`config.mk`:
```
export PLATFORM = asap7
export DESIGN_NAME = multicycle_alu
export DESIGN_NICKNAME = d
export VERILOG_FILES = /design/src/rtl/multicycle_alu.sv
export SDC_FILE = /design/constraint.sdc
export NUM_CORES = 1
export LEC_CHECK = 0
export ABC_CLOCK_PERIOD_IN_PS = 1336
export BUFFER_PORTS_ARGS = -buffer_cell BUFx2_ASAP7_75t_R
export CAP_MARGIN = 5
export CELL_PAD_IN_SITES_DETAIL_PLACEMENT = 1
export CELL_PAD_IN_SITES_GLOBAL_PLACEMENT = 1
export CORE_MARGIN = 0.75
export CORE_UTILIZATION = 45
export CORNER = WC
export CTS_BUF_LIST = BUFx4_ASAP7_75t_R BUFx8_ASAP7_75t_R BUFx16f_ASAP7_75t_R
export DETAILED_ROUTE_END_ITERATION = 6
export PLACE_DENSITY = 0.8
export SLEW_MARGIN = 40
export SYNTH_ARGS = -nofsm -noshare
export SYNTH_HDL_FRONTEND = slang
export SYNTH_SLANG_ARGS = --single-unit
```
`constraint.sdc`:
```
# times in ps, capacitances in fF
create_clock -name clk_i -period 1336 [get_ports clk_i]
set_clock_uncertainty 15 [all_clocks]
set_input_delay 267.2 -clock clk_i [delete_from_list [all_inputs] [get_ports clk_i]]
set_output_delay 267.2 -clock clk_i [all_outputs]
set_load 1 [all_outputs]
```
`src/rtl/multicycle_alu.sv`:
```
// Execute-stage ALU: registered single-cycle ADD/SUB/AND/SLT and an iterative
// shift-add multiplier that stalls the pipeline through busy_o.
//
// state   | meaning
// --------+-----------------------------------------------------------
// ST_IDLE | ready; start_i issues an op, single-cycle ops finish here
// ST_MUL  | shift-add multiply running, one step per clock, busy_o=1
module multicycle_alu #(
    parameter int WIDTH = 32
) (
    input  logic             clk_i,
    input  logic             rst_i,
    input  logic             start_i,
    input  logic [5:0]       Funct_i,
    input  logic [WIDTH-1:0] src1_i,
    input  logic [WIDTH-1:0] src2_i,
    output logic [WIDTH-1:0] result_o,
    output logic             zero_o,
    output logic             valid_o,
    output logic             illegal_o,
    output logic             busy_o
);

    localparam logic [5:0] FUNCT_ADD = 6'b001001;
    localparam logic [5:0] FUNCT_SUB = 6'b001010;
    localparam logic [5:0] FUNCT_AND = 6'b010001;
    localparam logic [5:0] FUNCT_SLT = 6'b100001;
    localparam logic [5:0] FUNCT_MUL = 6'b011000;
    localparam int         CW        = $clog2(WIDTH + 1);

    typedef enum logic {
        ST_IDLE,
        ST_MUL
    } state_t;

    state_t           state, state_next;
    logic [WIDTH-1:0] result_next;
    logic             zero_next, valid_next, illegal_next;
    logic [WIDTH-1:0] acc, acc_next;
    logic [WIDTH-1:0] mcand, mcand_next;
    logic [WIDTH-1:0] mplier, mplier_next;
    logic [CW-1:0]    steps, steps_next;
    logic [WIDTH-1:0] step_sum;

    always_ff @(posedge clk_i) begin
        if (rst_i) begin
            state     <= ST_IDLE;
            result_o  <= '0;
            zero_o    <= 1'b0;
            valid_o   <= 1'b0;
            illegal_o <= 1'b0;
            acc       <= '0;
            mcand     <= '0;
            mplier    <= '0;
            steps     <= '0;
        end else begin
            state     <= state_next;
            result_o  <= result_next;
            zero_o    <= zero_next;
            valid_o   <= valid_next;
            illegal_o <= illegal_next;
            acc       <= acc_next;
            mcand     <= mcand_next;
            mplier    <= mplier_next;
            steps     <= steps_next;
        end
    end

    assign busy_o   = (state == ST_MUL);
    assign step_sum = acc + (mplier[0] ? mcand : '0);

    always_comb begin
        state_next   = state;
        result_next  = result_o;
        zero_next    = zero_o;
        valid_next   = 1'b0;
        illegal_next = 1'b0;
        acc_next     = acc;
        mcand_next   = mcand;
        mplier_next  = mplier;
        steps_next   = steps;

        case (state)
            ST_IDLE: begin
                if (start_i) begin
                    case (Funct_i)
                        FUNCT_ADD: begin
                            result_next = src1_i + src2_i;
                            valid_next  = 1'b1;
                        end
                        FUNCT_SUB: begin
                            result_next = src1_i - src2_i;
                            valid_next  = 1'b1;
                        end
                        FUNCT_AND: begin
                            result_next = src1_i & src2_i;
                            valid_next  = 1'b1;
                        end
                        FUNCT_SLT: begin
                            result_next = {{(WIDTH-1){1'b0}},
                                           ($signed(src1_i) < $signed(src2_i))};
                            valid_next  = 1'b1;
                        end
                        FUNCT_MUL: begin
                            acc_next    = '0;
                            mcand_next  = src1_i;
                            mplier_next = src2_i;
                            steps_next  = CW'(WIDTH);
                            state_next  = ST_MUL;
                        end
                        default: begin
                            result_next  = '0;
                            valid_next   = 1'b1;
                            illegal_next = 1'b1;
                        end
                    endcase
                end
            end
            ST_MUL: begin
                acc_next    = step_sum;
                mcand_next  = mcand << 1;
                mplier_next = mplier >> 1;
                steps_next  = steps - CW'(1);
                // Last step: publish the final partial sum directly.
                if (steps == CW'(1)) begin
                    result_next = step_sum;
                    valid_next  = 1'b1;
                    state_next  = ST_IDLE;
                end
            end
            default: state_next = ST_IDLE;
        endcase

        if (valid_next) begin
            zero_next = (result_next == '0);
        end
    end

endmodule

```
---- Yosys cells after proc, flatten, opt, wreduce, memory -nomap -nowiden ----
Index checks and enable logic that the tools add are counted.
storage, ports and cells
  output and inout port bits .............. 36
  bits of input ports ..................... 73
  logic and storage cells ................. 55
  register bits ........................... 138
cells by class
  reduce and logical (&&, ||, !) cells .... 4
  bitwise logic cells ..................... 3
  muxes and demuxes ....................... 26
  $add $sub $neg .......................... 4
  equal/unequal tests ..................... 8
  order comparisons ....................... 1
operators with widths
  cell                   count
  $mux W32               9
  $pmux W32 S2           4
  $pmux W32 S5           1
  $add A32 B32 Y32       2
  $and A32 B32 Y32       1
  $logic_not A32 Y1      1
  $lt A32 B32 Y1         1
  $sub A32 B32 Y32       1
  $eq A6 B4 Y1 const B   2
  $eq A6 B5 Y1 const B   2
  $mux W6                2
  $pmux W6 S2            1
  $mux W1                7
  $eq A6 B1 Y1 const B   1
  $eq A6 B6 Y1 const B   1
  $sub A6 B1 Y6 const B  1
  $reduce_or A5 Y1       1
  $pmux W1 S2            2
  $reduce_or A3 Y1       1
  $ne A2 B1 Y1 const B   1
  $ne A2 B2 Y1 const B   1
  $not A1 Y1             2
  $reduce_and A2 Y1      1

---- Depth between registers and ports, before layout ----
Gate-level depths: netlist of the first run.
  depth in word-level cells ............... 5
  gate-level depth with buffers ........... 26
  gate-level depth less buffers ........... 25

---- Least setup slack after synthesis of the first run ----
Ideal clock, no wire load.
  kind .................................... input to register
  from .................................... in src1_i[4]
  to ...................................... reg zero_o
  slack ................................... -67.8 ps
  cell stages on the path ................. 25
  data arrival time ....................... 1360.2 ps
  library setup time ...................... 28.6 ps
  path buffers ............................ 1
  data required time ...................... 1292.4 ps
  path through ............................ BUFx2 XOR2x2 OR3x1 OA21x2 OA21x2 OA211x2 OA21x2 OA21x2 MAJx2 OAI21x1 MAJx2 INVx1 MAJx2 FAx1 OR3x1 AO21x1 OA21x2 OA222x2 AND5x1 AND4x1 AND5x1 AND5x1 AND4x2 AND5x1 AO31x2
on the way
  word-level cells in the longest chain between the ends .. 5
  elaborated cells between the ends (all ways) .. 8
  those cells by class .................... add/sub: 2; order compare: 1; mux: 3; bitwise: 1; reduce/logical: 1
ends and longest elaborated chain
  what                                            RTL line  source
  start, declared                                 15        input logic [WIDTH-1:0] src1_i,
  $sub A32 B32 Y32, or another cell as far along  92        result_next = src1_i - src2_i;
  $pmux W32 S5 *                                  86        case (Funct_i)
  $mux W32 *                                      85        if (start_i) begin
  $pmux W32 S2 *                                  83        case (state)
  $logic_not A32 Y1 *                             135       zero_next = (result_next == '0);
  end signal, assigned                            59        zero_o <= zero_next;
  end, declared                                   18        output logic zero_o,
Every way passes the cells marked *; elsewhere a longest branch is shown, timed or not.
A chain may end at the register's enable or synchronous reset.

---- Worst setup path after layout of the first run ----
  from .................................... in src1_i[3]
  to ...................................... reg zero_o
Same word-level chain as after synthesis.

==> results, run 1 <==
- The flow ran to the end, and the final reports show no timing, DRC or antenna violations.
- The post-synth design cell area is 238.9 um2.
- Measured against its own limit, the worst slew margin works out to 44.85%.
- The type of the worst min-delay path is reg2reg.
- In this run the worst path has a maximum fanout of 3.
- The final setup violation count is 0.
- The post-CTS setup buffer count is 0.
- The synthesized design contains 138 register bits.
- The most instantiated flip-flop cell in the synthesis netlist is DFFHQNx1.
- After synthesis, the most frequently instantiated cells are 165 x NOR2x1, 155 x BUFx2, 153 x INVx1.
- The clock net in this run drives a total of about 140 sinks.
- In this run the most critical hold path is launched from steps[1]$_SDFFE_PP0P_.
- Across the run, the number of max-cap violations was 0.
- The origin of the worst setup path is src1_i[3].
- The transition time at the pin with the least slew margin is 176.5 ps.
- The area of the die is 602.2 um2.
- The final layout contains 2217 nets.
- The post-route standard cell area excluding fillers is 258.4 um2.
- Dividing the synthesized area by the synthesized cell count gives 0.1165 um2.
- The worst register-to-register path begins at mplier[0]$_SDFFE_PP0P_.
- The core area is 527.9 um2.
- Row generation in the floorplan step produced 85 rows.
- Wire segments on M4 add up to 673 um in the final route.
- Setup slack closes at 64.32 ps.
- The area added between synthesis and finish is 8.178%.
- NOR2x1 is the most common cell in the netlist.
- The count of synthesis-stage warnings from yosys is 1.
- By area the synthesized netlist is led by DFFHQNx1 17%, XNOR2x2 6.4%, OA21x2 6.2%.
- The fill cell total of the finished layout is approximately 3600.
- The root buffer cell is BUFx8.
- The die height is 24.54 um.
- The number of instances resized during post-cts repair is 0.
- The share of the Yosys chip area taken by registers is between 10% and 20%.
- The routed length on M2 is 2475 um.
- In the synthesized netlist, the number of instances is 2050.
- The first global-routing pass estimated 10100 um of wire.
- The number of violations reported at the end of detailed-routing iteration 0 is 573.
- Clock-pin slew was measured on the worst setup and hold paths at 20 ps.
- Clock latency on the worst-skew pair, taken at its later pin, is 118 ps.
- At the end of routability-driven placement, the weighted congestion stood at roughly 0.60.
- The residual DRC count is 0.
- The maximum clock insertion buffer count is 2.
- Setup repair after global routing left no endpoint under its margin.
- Wires add up to 6677 um.
- The worst setup slack after placement is -57.79 ps.
- The number of global-route vias before repair is 18520.
- The max-slew violation total from the final report was 0.
- The count of nets left with antenna violations once routing finished came out at 0.
- The routed design uses 3347 um of M3 wire.
- The maximum vdd ir drop is roughly 0.93 mV.
- In this run the number of H-tree levels came out at 4.
- Dividing the detail-routed via count by the number of cells gives 8.684.
- The average detailed-routed wire length per instance is 2.873 um.
- The overall power of the completed layout is 0.0003359 W.
- The number of clock buffers inserted by TritonCTS is 17.
- The final hold violation count is 0.
- For this run, asynchronously set or reset flops after synthesis account for 0%.
- The routed design could run at a clock period as short as 1272 ps.
- TritonCTS built the clock tree.
- The starting density of the core is 45.25%.
- The placed wire-length estimate after detailed placement is around 5200 um.
- The top achievable clock speed is between 0.7 and 0.8 GHz.
- The antenna diode count is 0.
- In this run the count of I/O pins placed on the die edge is 109.
- The endpoint arrival time on the critical path is ~1300 ps.
- The leftover overflow at the end of global routing is 0.
- Port buffering added 108 buffers.
- In the final layout, flip-flops and latches occupy 40.30 um2.
- The power per standard cell area is approximately 1300 mW/mm2.
- STA classifies the critical path endpoint as a register.
- In the global route stage, overall resource usage came out at 13.04%.
- After clock tree synthesis, the flow added hold-fix buffers numbering 0.
- The synthesized net count is 2126.
- The post-detailed-placement cell area is 248.7 um2.
- Dividing the final minimum period by the clock period gives roughly 95%.
- For this design the static power due to leakage is 3409 nW.
- The setup TNS is 0 ps.
- Of all cell types, the one taking the most synthesized area is DFFHQNx1.
- The overall die width is roughly 25 um.
- In the final layout, the multi-input gates occupy 175.9 um2.
- The maximum number of pins on one net before global-route repair is 64.
- The highest metal layer with signal wires is M6.
- The top cell type by area accounts for 16.84% of the synthesized area.
- For the worst setup path, the data required time is 1406 ps.
- The routed layout has 20180 vias.
- The number of unique standard cell types used by synthesis is 55.
- STA classifies the critical path startpoint as a primary input.
- The first TritonRoute pass finished after 4 iterations.
- Of the cells placed in the final design, the portion with a size suffix greater than 1 is 46.94%.
- The final core utilization is 48.95%.
- The worst setup path is of the in2reg kind.
[report_power, final]
group / switching [W] / total, W / internal, W
clock network: 0.0000511 / 0.000145 / 0.0000932
logic: 0.0000455 / 0.0000902 / 0.0000418
registers: 0.00000178 / 0.000101 / 0.0000991
[through the flow]
stage          hold slack (ps)  std cells
2_1_floorplan            82.88       2050
3_3_place_gp             90.29       2269
3_5_place_dp             92.09       2284
4_1_cts                  93.50       2316
5_1_grt                  95.44       2324
6_report                 93.17       2324
[final timing paths]
kind | slack [ps] | cells after the start | to
worst max-delay path | 64 | 26 | zero_o$_SDFFE_PP0P_
worst min-delay path | 93 | 2 | steps[1]$_SDFFE_PP0P_
worst max register to register | 254 | 15 | zero_o$_SDFFE_PP0P_
worst min register to register | 93 | 2 | steps[1]$_SDFFE_PP0P_
[critical path, cell delays in order]
cell     delay [ps]
BUFx2            30
INVx1            20
OR2x2            40
MAJx2            42
OA21x2           30
OA21x2           42
OA211x2          56
OA21x2           46
OA21x2           41
MAJx2            41
OAI21x1          23
MAJx2            37
INVx1            11
MAJx2            42
FAx1             52
OR3x1            40
AO21x1           29
OA21x2           31
OA222x2          49
AND5x1           58
AND4x1           47
AND5x1           58
AND5x1           61
AND4x2           53
AND5x1           58
AO31x2           33
[final cells by class]
| class | instances | share of cell area (%) |
|---|---|---|
| Clock buffer | 25 | 2.821 |
| Sequential cell | 138 | 15.59 |
| Timing Repair Buffer | 264 | 8.609 |
| Tap cell | 170 | 1.918 |
| Clock inverter | 7 | 0.3441 |
| Multi-Input combinational cell | 1566 | 68.07 |
| Inverter | 154 | 2.646 |
[cell families after synthesis]
| group | Yosys count | share of synthesized area [%] |
|---|---|---|
| simple gates | 697 | 26.77 |
| compound gates | 656 | 33.27 |
| buf+inv | 346 | 9.527 |
| xor+xnor | 143 | 9.643 |
| flops | 138 | 16.84 |
| fa+ha+maj | 70 | 3.937 |
[state kept, by name, summed over array words and instances, names as in the netlist]
name / flops
acc: 32
busy_o: 1
illegal_o: 1
mcand: 32
mplier: 32
result_o: 32
steps: 6
valid_o: 1
zero_o: 1
[layout by cell type, fill, tap and decap left out, types with 8 or more instances in the layout]
cell      count
OR2x2        49
AND2x2      132
AO211x2      13
AOI211x1     12
OR4x1        33
AND4x1       26
OR5x1        19
DFFHQNx1    136
XOR2x2       40
AO21x1      143
AND3x1       44
BUFx16f      26
MAJx2        67
OA21x2      145
AOI21x1      48
NAND2x1     120
AO221x1      35
OA211x2     110
BUFx6f       14
OA22x2       11
BUFx3         9
AO31x2       13
AO22x1        8
AOI221x1     22
INVx1       149
OR3x1        75
AND5x1        8
OAI22x1      32
XNOR2x2      96
NOR2x1      165
BUFx2       230
AO32x1       21
OAI21x1      17
[metal layers]
metal	vias up	global-route usage, %
M3	1309	27.26
M1	7462	-
M6	0	0
M5	4	2.803
M4	147	2.702
M7	-	0
M2	11260	30.08
Power figures use the tool's default switching activity.
==> run 2: changes to the inputs <==
- CELL_PAD_IN_SITES_DETAIL_PLACEMENT: 1 -> unset
- CELL_PAD_IN_SITES_GLOBAL_PLACEMENT: 1 -> unset
- PLACE_DENSITY: 0.8 -> 0.65
==> run 2 against run 1 <==
Final cell count decreased by 0.22%; core utilization down 0.30 points; final area shrank 0.62%; sequential share of layout area increased by 0.097 points; largest cell class unchanged; global-route usage fell by 0.73 points; wire length is 5.8% lower; critical path depth is the same; total power decreased by 2.5%; non-clock buffer count decreased by 5; combinational power shrank 0.9%.
==> results, run 2 (same netlist as run 1, synthesis figures left out) <==
- The flow ran to the end, and the final reports show no timing, DRC or antenna violations.
- The post-CTS setup buffer count is 0 (unchanged).
- The leakage power summed over all cells is 3363 nW (-1.3%).
- The final core utilization is 48.65% (-0.30 points).
- The number of iterations in the first detailed-routing pass is 4 (unchanged).
- The sum of M4 wire segment lengths after detailed routing is 696 um (+3.4%).
- The path type of the worst setup path is in2reg.
- The starting density of the core is 45.25% (unchanged).
- Leaving out fill and tap cells, the most frequent cell in the layout is BUFx2.
- The maximum vdd ir drop came to 0.8956 mV (-4.0%).
- The number of antenna-violating nets in the routed design is 0 (unchanged).
- The worst setup path is captured at a register.
- The post-layout worst setup margin came to 55.84 ps (-8.481 ps).
- The total area of multi-input combinational cells is 175.9 um2 (unchanged).
- The total wire length after detailed routing was 6287 um (-5.8%).
- The core area is 527.9 um2 (unchanged).
- The critical path's top delay family is simple AND/OR/NAND/NOR gates.
- In this run the clock root is driven by a BUFx8.
- The footprint of the flip-flops and latches is 40.30 um2 (unchanged).
- The maximum fanout along the worst path is 3 (unchanged).
- The post-layout net count came to 2212 (-0.23%).
- The total buffers and inverters traversed by the critical path is 3 (unchanged).
- The antenna diode count is 0 (unchanged).
- The setup slack on the worst flop-to-flop path came to 275 ps (+20 ps).
- The power per standard cell area is 1275 mW/mm2 (-1.9%).
- The leftover overflow at the end of global routing is 0 (unchanged).
- The area growth from synthesis to layout is 7.507%.
- The register clock-pin slew on the reported worst setup and hold paths is 20 ps (about the same).
- The count of maximum capacitance violations was 0 (unchanged).
- The CTS sink count is 138 (unchanged).
- The global-route wire length before repair came to 9439 um (-6.5%).
- The area of the die is 602.2 um2 (unchanged).
- The total length of routed M3 wires is 3009 um (-10%).
- For this design, the slowest cell found on the critical path is AND5x1.
- The average detailed-routed wire length per instance is 2.711 um (-5.6%).
- The residual DRC count is 0 (unchanged).
- The top cell types in the final layout, fill and taps aside, are 230 x BUFx2, 165 x NOR2x1, 150 x INVx1, 145 x OA21x2, 143 x AO21x1.
- The via-per-instance ratio came to 8.629 (-0.63%).
- The final hold violation count is 0 (unchanged).
- The total global routing track utilization was 12.31% (-0.73 points).
- The maximum number of pins on one net before global-route repair is 71 (+11%).
- The fill cell total of the finished layout came to 2709 (-25%).
- The maximum level of the CTS H-tree is 4 (unchanged).
- The overall die width is 24.54 um (unchanged).
- The placed wire-length estimate after detailed placement came to 4822 um (-6.7%).
- The transition time at the pin with the least slew margin is 194.2 ps (+17.68 ps).
- The cell seen most often among critical-path stages is OA21x2.
- TritonCTS built the clock tree.
- The routed length on M2 is 2425 um (-2.0%).
- The remaining max-slew budget at the tightest pin is 39.33% (-5.5 points).
- The count of buffers inserted at the top-level ports is 108 (unchanged).
- The clock network latency to the later pin of the worst-skew pair was 119 ps (+2 ps).
- The number of clock buffers inserted by TritonCTS is 17 (unchanged).
- The number of buffers added to fix hold violations after cts was 0 (unchanged).
- The highest metal layer with signal wires is M5.
- The final setup violation count is 0 (unchanged).
- The top achievable clock speed is 0.7812 GHz (-0.66%).
- Setup repair after global routing left no endpoint under its margin.
- The number of instances resized during post-cts repair came to 0 (unchanged).
- The final RePlAce weighted congestion was 0.6167 (+2.0%).
- The required time of the worst setup path is 1409 ps (+4 ps).
- The number of global-route vias before repair was 17470 (-5.7%).
- The number of violations reported at the end of detailed-routing iteration 0 was 491 (-14%).
- The post-detailed-placement cell area is 247.2 um2 (-0.63%).
- The worst setup slack after placement was -61.05 ps (-3.265 ps).
- The die height is 24.54 um (unchanged).
- The maximum clock insertion buffer count came to 2 (unchanged).
- The post-route minimum period came to 1280 ps (+8.480 ps).
- The fraction of layout instances using a drive strength above 1 is 46.77% (-0.17 points).
- The delay of the slowest cell on the worst path was 60 ps (about the same).
- The portion of the clock cycle consumed by the worst path in the final layout is 95.82% (+0.63 points).
- The type of the worst min-delay path is reg2reg.
- The post-route standard cell area excluding fillers is 256.8 um2 (-0.62%).
- The via count of the routed design is 20010 (-0.84%).
- The max-slew violation total from the final report came to 0 (unchanged).
- The endpoint arrival time on the critical path is 1353 ps (+12 ps).
- The number of top-level design ports is 109 (unchanged).
- The number of placement rows is 85 (unchanged).
- The launching element type of the critical path is a primary input.
run 2: cell count changes in the layout (fill, tap and decap cells not counted), sizes merged:
cell | before | now
CKINVDC | 1 | 0
BUF | 289 | 282
INV | 160 | 163
run 2: worst paths after layout:
kind	cells after the start	endpoint	from
setup reg to reg	13	zero_o$_SDFFE_PP0P_	mplier[0]$_SDFFE_PP0P_
setup / recovery	26	zero_o$_SDFFE_PP0P_	src1_i[3]
hold / removal	2	steps[1]$_SDFFE_PP0P_	steps[1]$_SDFFE_PP0P_
hold reg to reg	2	steps[1]$_SDFFE_PP0P_	steps[1]$_SDFFE_PP0P_
run 2: cell type report:
type	count	share of cell area (%)
clock buffers	23	2.589
well taps	170	1.930
clock inverters	9	0.3463
multi-input cells	1566	68.49
inverters	154	2.657
flip-flops and latches	138	15.69
repair buffers	259	8.294
run 2: through the flow:
stage | cells | power, W | hold WS [ps] | TNS, ps
2_1_floorplan | 2050 | 0.0001737 | 82.88 | -8.335
3_3_place_gp | 2271 | 0.0001915 | 87.80 | -50.58
3_5_place_dp | 2279 | 0.0001924 | 87.97 | -61.05
4_1_cts | 2311 | 0.0003276 | 90.69 | 0
5_1_grt | 2319 | 0.0003356 | 96.12 | 0
6_report | 2319 | 0.0003276 | 91.66 | 0
run 2: routing by layer:
layer / vias up / track usage (%)
M2: 11100 / 29.78
M3: 1312 / 24.25
M6: 0 / 0
M7: - / 0
M1: 7452 / -
M4: 150 / 2.893
M5: 0 / 2.710
run 2: report_power, final:
part	switching (W)	leakage, nW	internal (W)	total [W]
registers	0.00000181	355	0.0000991	0.000101
clock network	0.0000504	159	0.0000862	0.000137
logic	0.0000448	2850	0.0000417	0.0000894
run 2: worst register-to-register path, delay by kind of cell, from the launching register on:
family | cells | stage delay, ps
compound gates | 9 | 480
buf+inv | 1 | 119
flops | 1 | 182
simple gates | 3 | 242
==> run 3: changes to the inputs <==
- ABC_CLOCK_PERIOD_IN_PS: 1336 -> unset
- MAX_ROUTING_LAYER: unset -> M5
- REMOVE_ABC_BUFFERS: unset -> 1
==> run 3 against run 2 <==
Wire length increased by 4.3%; final area rose by 0.44%; sequential share of layout area shrank 0.068 points; critical path type unchanged.
==> results, run 3 (same netlist as run 1, synthesis figures left out) <==
- The run finished with clean final reports.
- The internal power came to 0.0002219 W (-2.3%).
- The final setup violation count came to 0 (unchanged).
- The cell total after placement is 2306 (+1.2%).
- The number of instances resized during post-cts repair came to 0 (unchanged).
- The element type at the critical path end is a register.
- The maximum clock insertion buffer count is 2 (unchanged).
- The total global routing track utilization was 16.75% (+4.4 points).
- The post-CTS setup buffer count is 0 (unchanged).
- The die height is 24.54 um (unchanged).
- The maximum number of pins on one net before global-route repair is 56 (-21%).
- The clock network latency to the later pin of the worst-skew pair was 121 ps (+2 ps).
- The overall die width is 24.54 um (unchanged).
- The endpoint identified for the worst register-to-register timing path is zero_o$_SDFFE_PP0P_.
- The delay of the slowest cell on the worst path was 69 ps (+9 ps).
- The core area is 527.9 um2 (unchanged).
- The top cell types in the final layout, fill and taps aside, are 244 x BUFx2, 165 x NOR2x1, 149 x INVx1, 145 x OA21x2, 143 x AO21x1.
- The clock group share of total power came to 40.5% (-1.3 points).
- The transition time at the pin with the least slew margin is 192.6 ps (-1.537 ps).
- The portion of the clock cycle consumed by the worst path in the final layout was 99.75% (+3.9 points).
- The post-layout net count came to 2235 (+1.0%).
- The leftover overflow at the end of global routing is 0 (unchanged).
- The sequential group share of total power was 31.3% (+0.4 points).
- The area of the die is 602.2 um2 (unchanged).
- The fraction of layout instances using a drive strength above 1 is 47.38% (+0.61 points).
- The count of maximum capacitance violations is 0 (unchanged).
- The total wire length after detailed routing was 6560 um (+4.3%).
- The tightest min-delay check is of the reg2reg type.
- The via count of the routed design is 19980 (-0.18%).
- The setup slack on the worst flop-to-flop path is 264 ps (-11 ps).
- The total buffers and inverters traversed by the critical path is 2 (-1).
- The setup TNS was 0 ps (unchanged).
- The total net switching power is 0.00009777 W (+0.70%).
- The maximum fanout along the worst path is 4 (+1).
- The maximum vdd ir drop is 0.8180 mV (-8.7%).
- The post-route minimum period is 1333 ps (+52.51 ps).
- The number of antenna-violating nets in the routed design is 0 (unchanged).
- The starting density of the core was 45.25% (unchanged).
- The final non-filler cell total came to 2342 (+0.99%).
- The fraction of M2 tracks used by global routing is 30.36% (+0.58 points).
- STA classifies the critical path startpoint as a primary input.
- The residual DRC count came to 0 (unchanged).
- The max-slew violation total from the final report was 0 (unchanged).
- Leaving out fill and tap cells, the most frequent cell in the layout is BUFx2.
- The number of buffers added to fix hold violations after cts is 0 (unchanged).
- The switching part of the total power is 30.27% (+0.62 points).
- The via-per-instance ratio was 8.529 (-1.2%).
- The TritonCTS clock tree is done.
- The count of buffers inserted at the top-level ports was 108 (unchanged).
- The overall power of the completed layout is 0.0003231 W (-1.4%).
- The maximum level of the CTS H-tree is 4 (unchanged).
- The placed wire-length estimate after detailed placement is 5010 um (+3.9%).
- The number of violations reported at the end of detailed-routing iteration 0 was 455 (-7.3%).
- The fill cell total of the finished layout is 2770 (+2.3%).
- The root buffer cell is BUFx8.
- The most heavily used metal layer in global routing is M2.
- Setup repair after global routing left no endpoint under its margin.
- The leakage power summed over all cells is 3373 nW (+0.28%).
- The global-route M3 utilization came to 25.80% (+1.6 points).
- The top achievable clock speed is 0.7504 GHz (-3.9%).
- The register clock-pin slew on the reported worst setup and hold paths came to 20 ps (about the same).
- The global-route wire length before repair was 9771 um (+3.5%).
- The area added between synthesis and finish is 7.977%.
- For hold timing, the worst endpoint is steps[1]$_SDFFE_PP0P_.
- The number of global-route vias before repair is 17670 (+1.1%).
- The part of the total power dissipated in combinational logic is 28.2% (+0.9 points).
- In this run the critical register-to-register path is launched from mplier[0]$_SDFFE_PP0P_.
- The number of top-level design ports is 109 (unchanged).
- The power per standard cell area is 1252 mW/mm2 (-1.8%).
- The average detailed-routed wire length per instance is 2.801 um (+3.3%).
- The number of iterations in the first detailed-routing pass came to 4 (unchanged).
- The global-route M4 utilization is 3.333% (+0.44 points).
- The remaining max-slew budget at the tightest pin came to 39.81% (+0.48 points).
- The endpoint arrival time on the critical path is 1404 ps (+51 ps).
- The CTS sink count was 138 (unchanged).
- The required time of the worst setup path is 1407 ps (-2 ps).
- The count of cells along the worst hold path came to 2 (unchanged).
- The critical path's top delay family is simple AND/OR/NAND/NOR gates.
- The number of placement rows is 85 (unchanged).
- The antenna diode count is 0 (unchanged).
- The worst reg2reg path depth is 15 (+2).
- The number of clock buffers inserted by TritonCTS came to 17 (unchanged).
- The largest individual stage delay along the critical path comes from the cell AND5x1.
- The start point of the worst hold path is steps[1]$_SDFFE_PP0P_.
- The setup path with the least slack is of type in2reg.
- The final RePlAce weighted congestion is 0.6550 (+6.2%).
- The post-route worst hold slack is 90.28 ps (-1.376 ps).
- The final hold violation count is 0 (unchanged).
run 3: worst max path at each step:
stage | from | to | slack (ps) | cells after the start
2_1_floorplan | busy_o$_SDFF_PP0_ | zero_o$_SDFFE_PP0P_ | -1139 | 10
3_3_place_gp | src1_i[11] | zero_o$_SDFFE_PP0P_ | -81 | 24
3_5_place_dp | src2_i[6] | zero_o$_SDFFE_PP0P_ | -94 | 25
4_1_cts | src2_i[6] | zero_o$_SDFFE_PP0P_ | 25 | 25
5_1_grt | src1_i[0] | zero_o$_SDFFE_PP0P_ | 0.08 | 26
6_report | src2_i[6] | zero_o$_SDFFE_PP0P_ | 3 | 25
run 3: power by group through the flow:
stage	clock network (W)	logic, W	registers (W)
after floorplan	0	0.0000627	0.000104
after global placement	0	0.0000892	0.000104
after detailed placement	0	0.0000899	0.000104
after CTS	0.000132	0.0000902	0.000101
after global routing	0.000136	0.0000942	0.000101
final	0.000131	0.0000910	0.000101
run 3: cell type report:
class,instances,area [um2],area share (%)
inverter,154,6.838,2.651
multi-input combinational,1566,175.9,68.19
clock inverter,12,1.210,0.4691
timing repair buffer,282,22.61,8.767
sequential,138,40.30,15.62
tap,170,4.957,1.922
clock buffer,20,6.124,2.374
run 3: stage by stage:
stage / area, um2 / utilization, % / setup slack [ps]
detailed placement: 249.7 / 47.30 / -94.20
floorplan: 222.9 / - / -1139
global route: 257.9 / 48.86 / 0.07683
global placement: 247.5 / 46.88 / -81.04
finish: 257.9 / 48.86 / 3.329
CTS: 257.0 / 48.69 / 24.70
run 3: worst reg2reg max path, stage delays in order (launching register included):
cell and delay, ps:
DFFHQNx3 144, BUFx6f 55, BUFx10 50, BUFx6f 55
OR5x1 108, AO33x2 77, OR5x1 72, AO211x2 42
OA211x2 62, OA22x2 55, OR3x1 58, OA211x2 63
OA33x2 70, AOI221x1 39, OA21x2 48, AO31x2 33
run 3: routing by layer:
metal	part of all wire, %	routed length, um
M7	0	0
M6	0	0
M5	2.5	161
M4	10	685
M3	49	3184
M2	39	2528
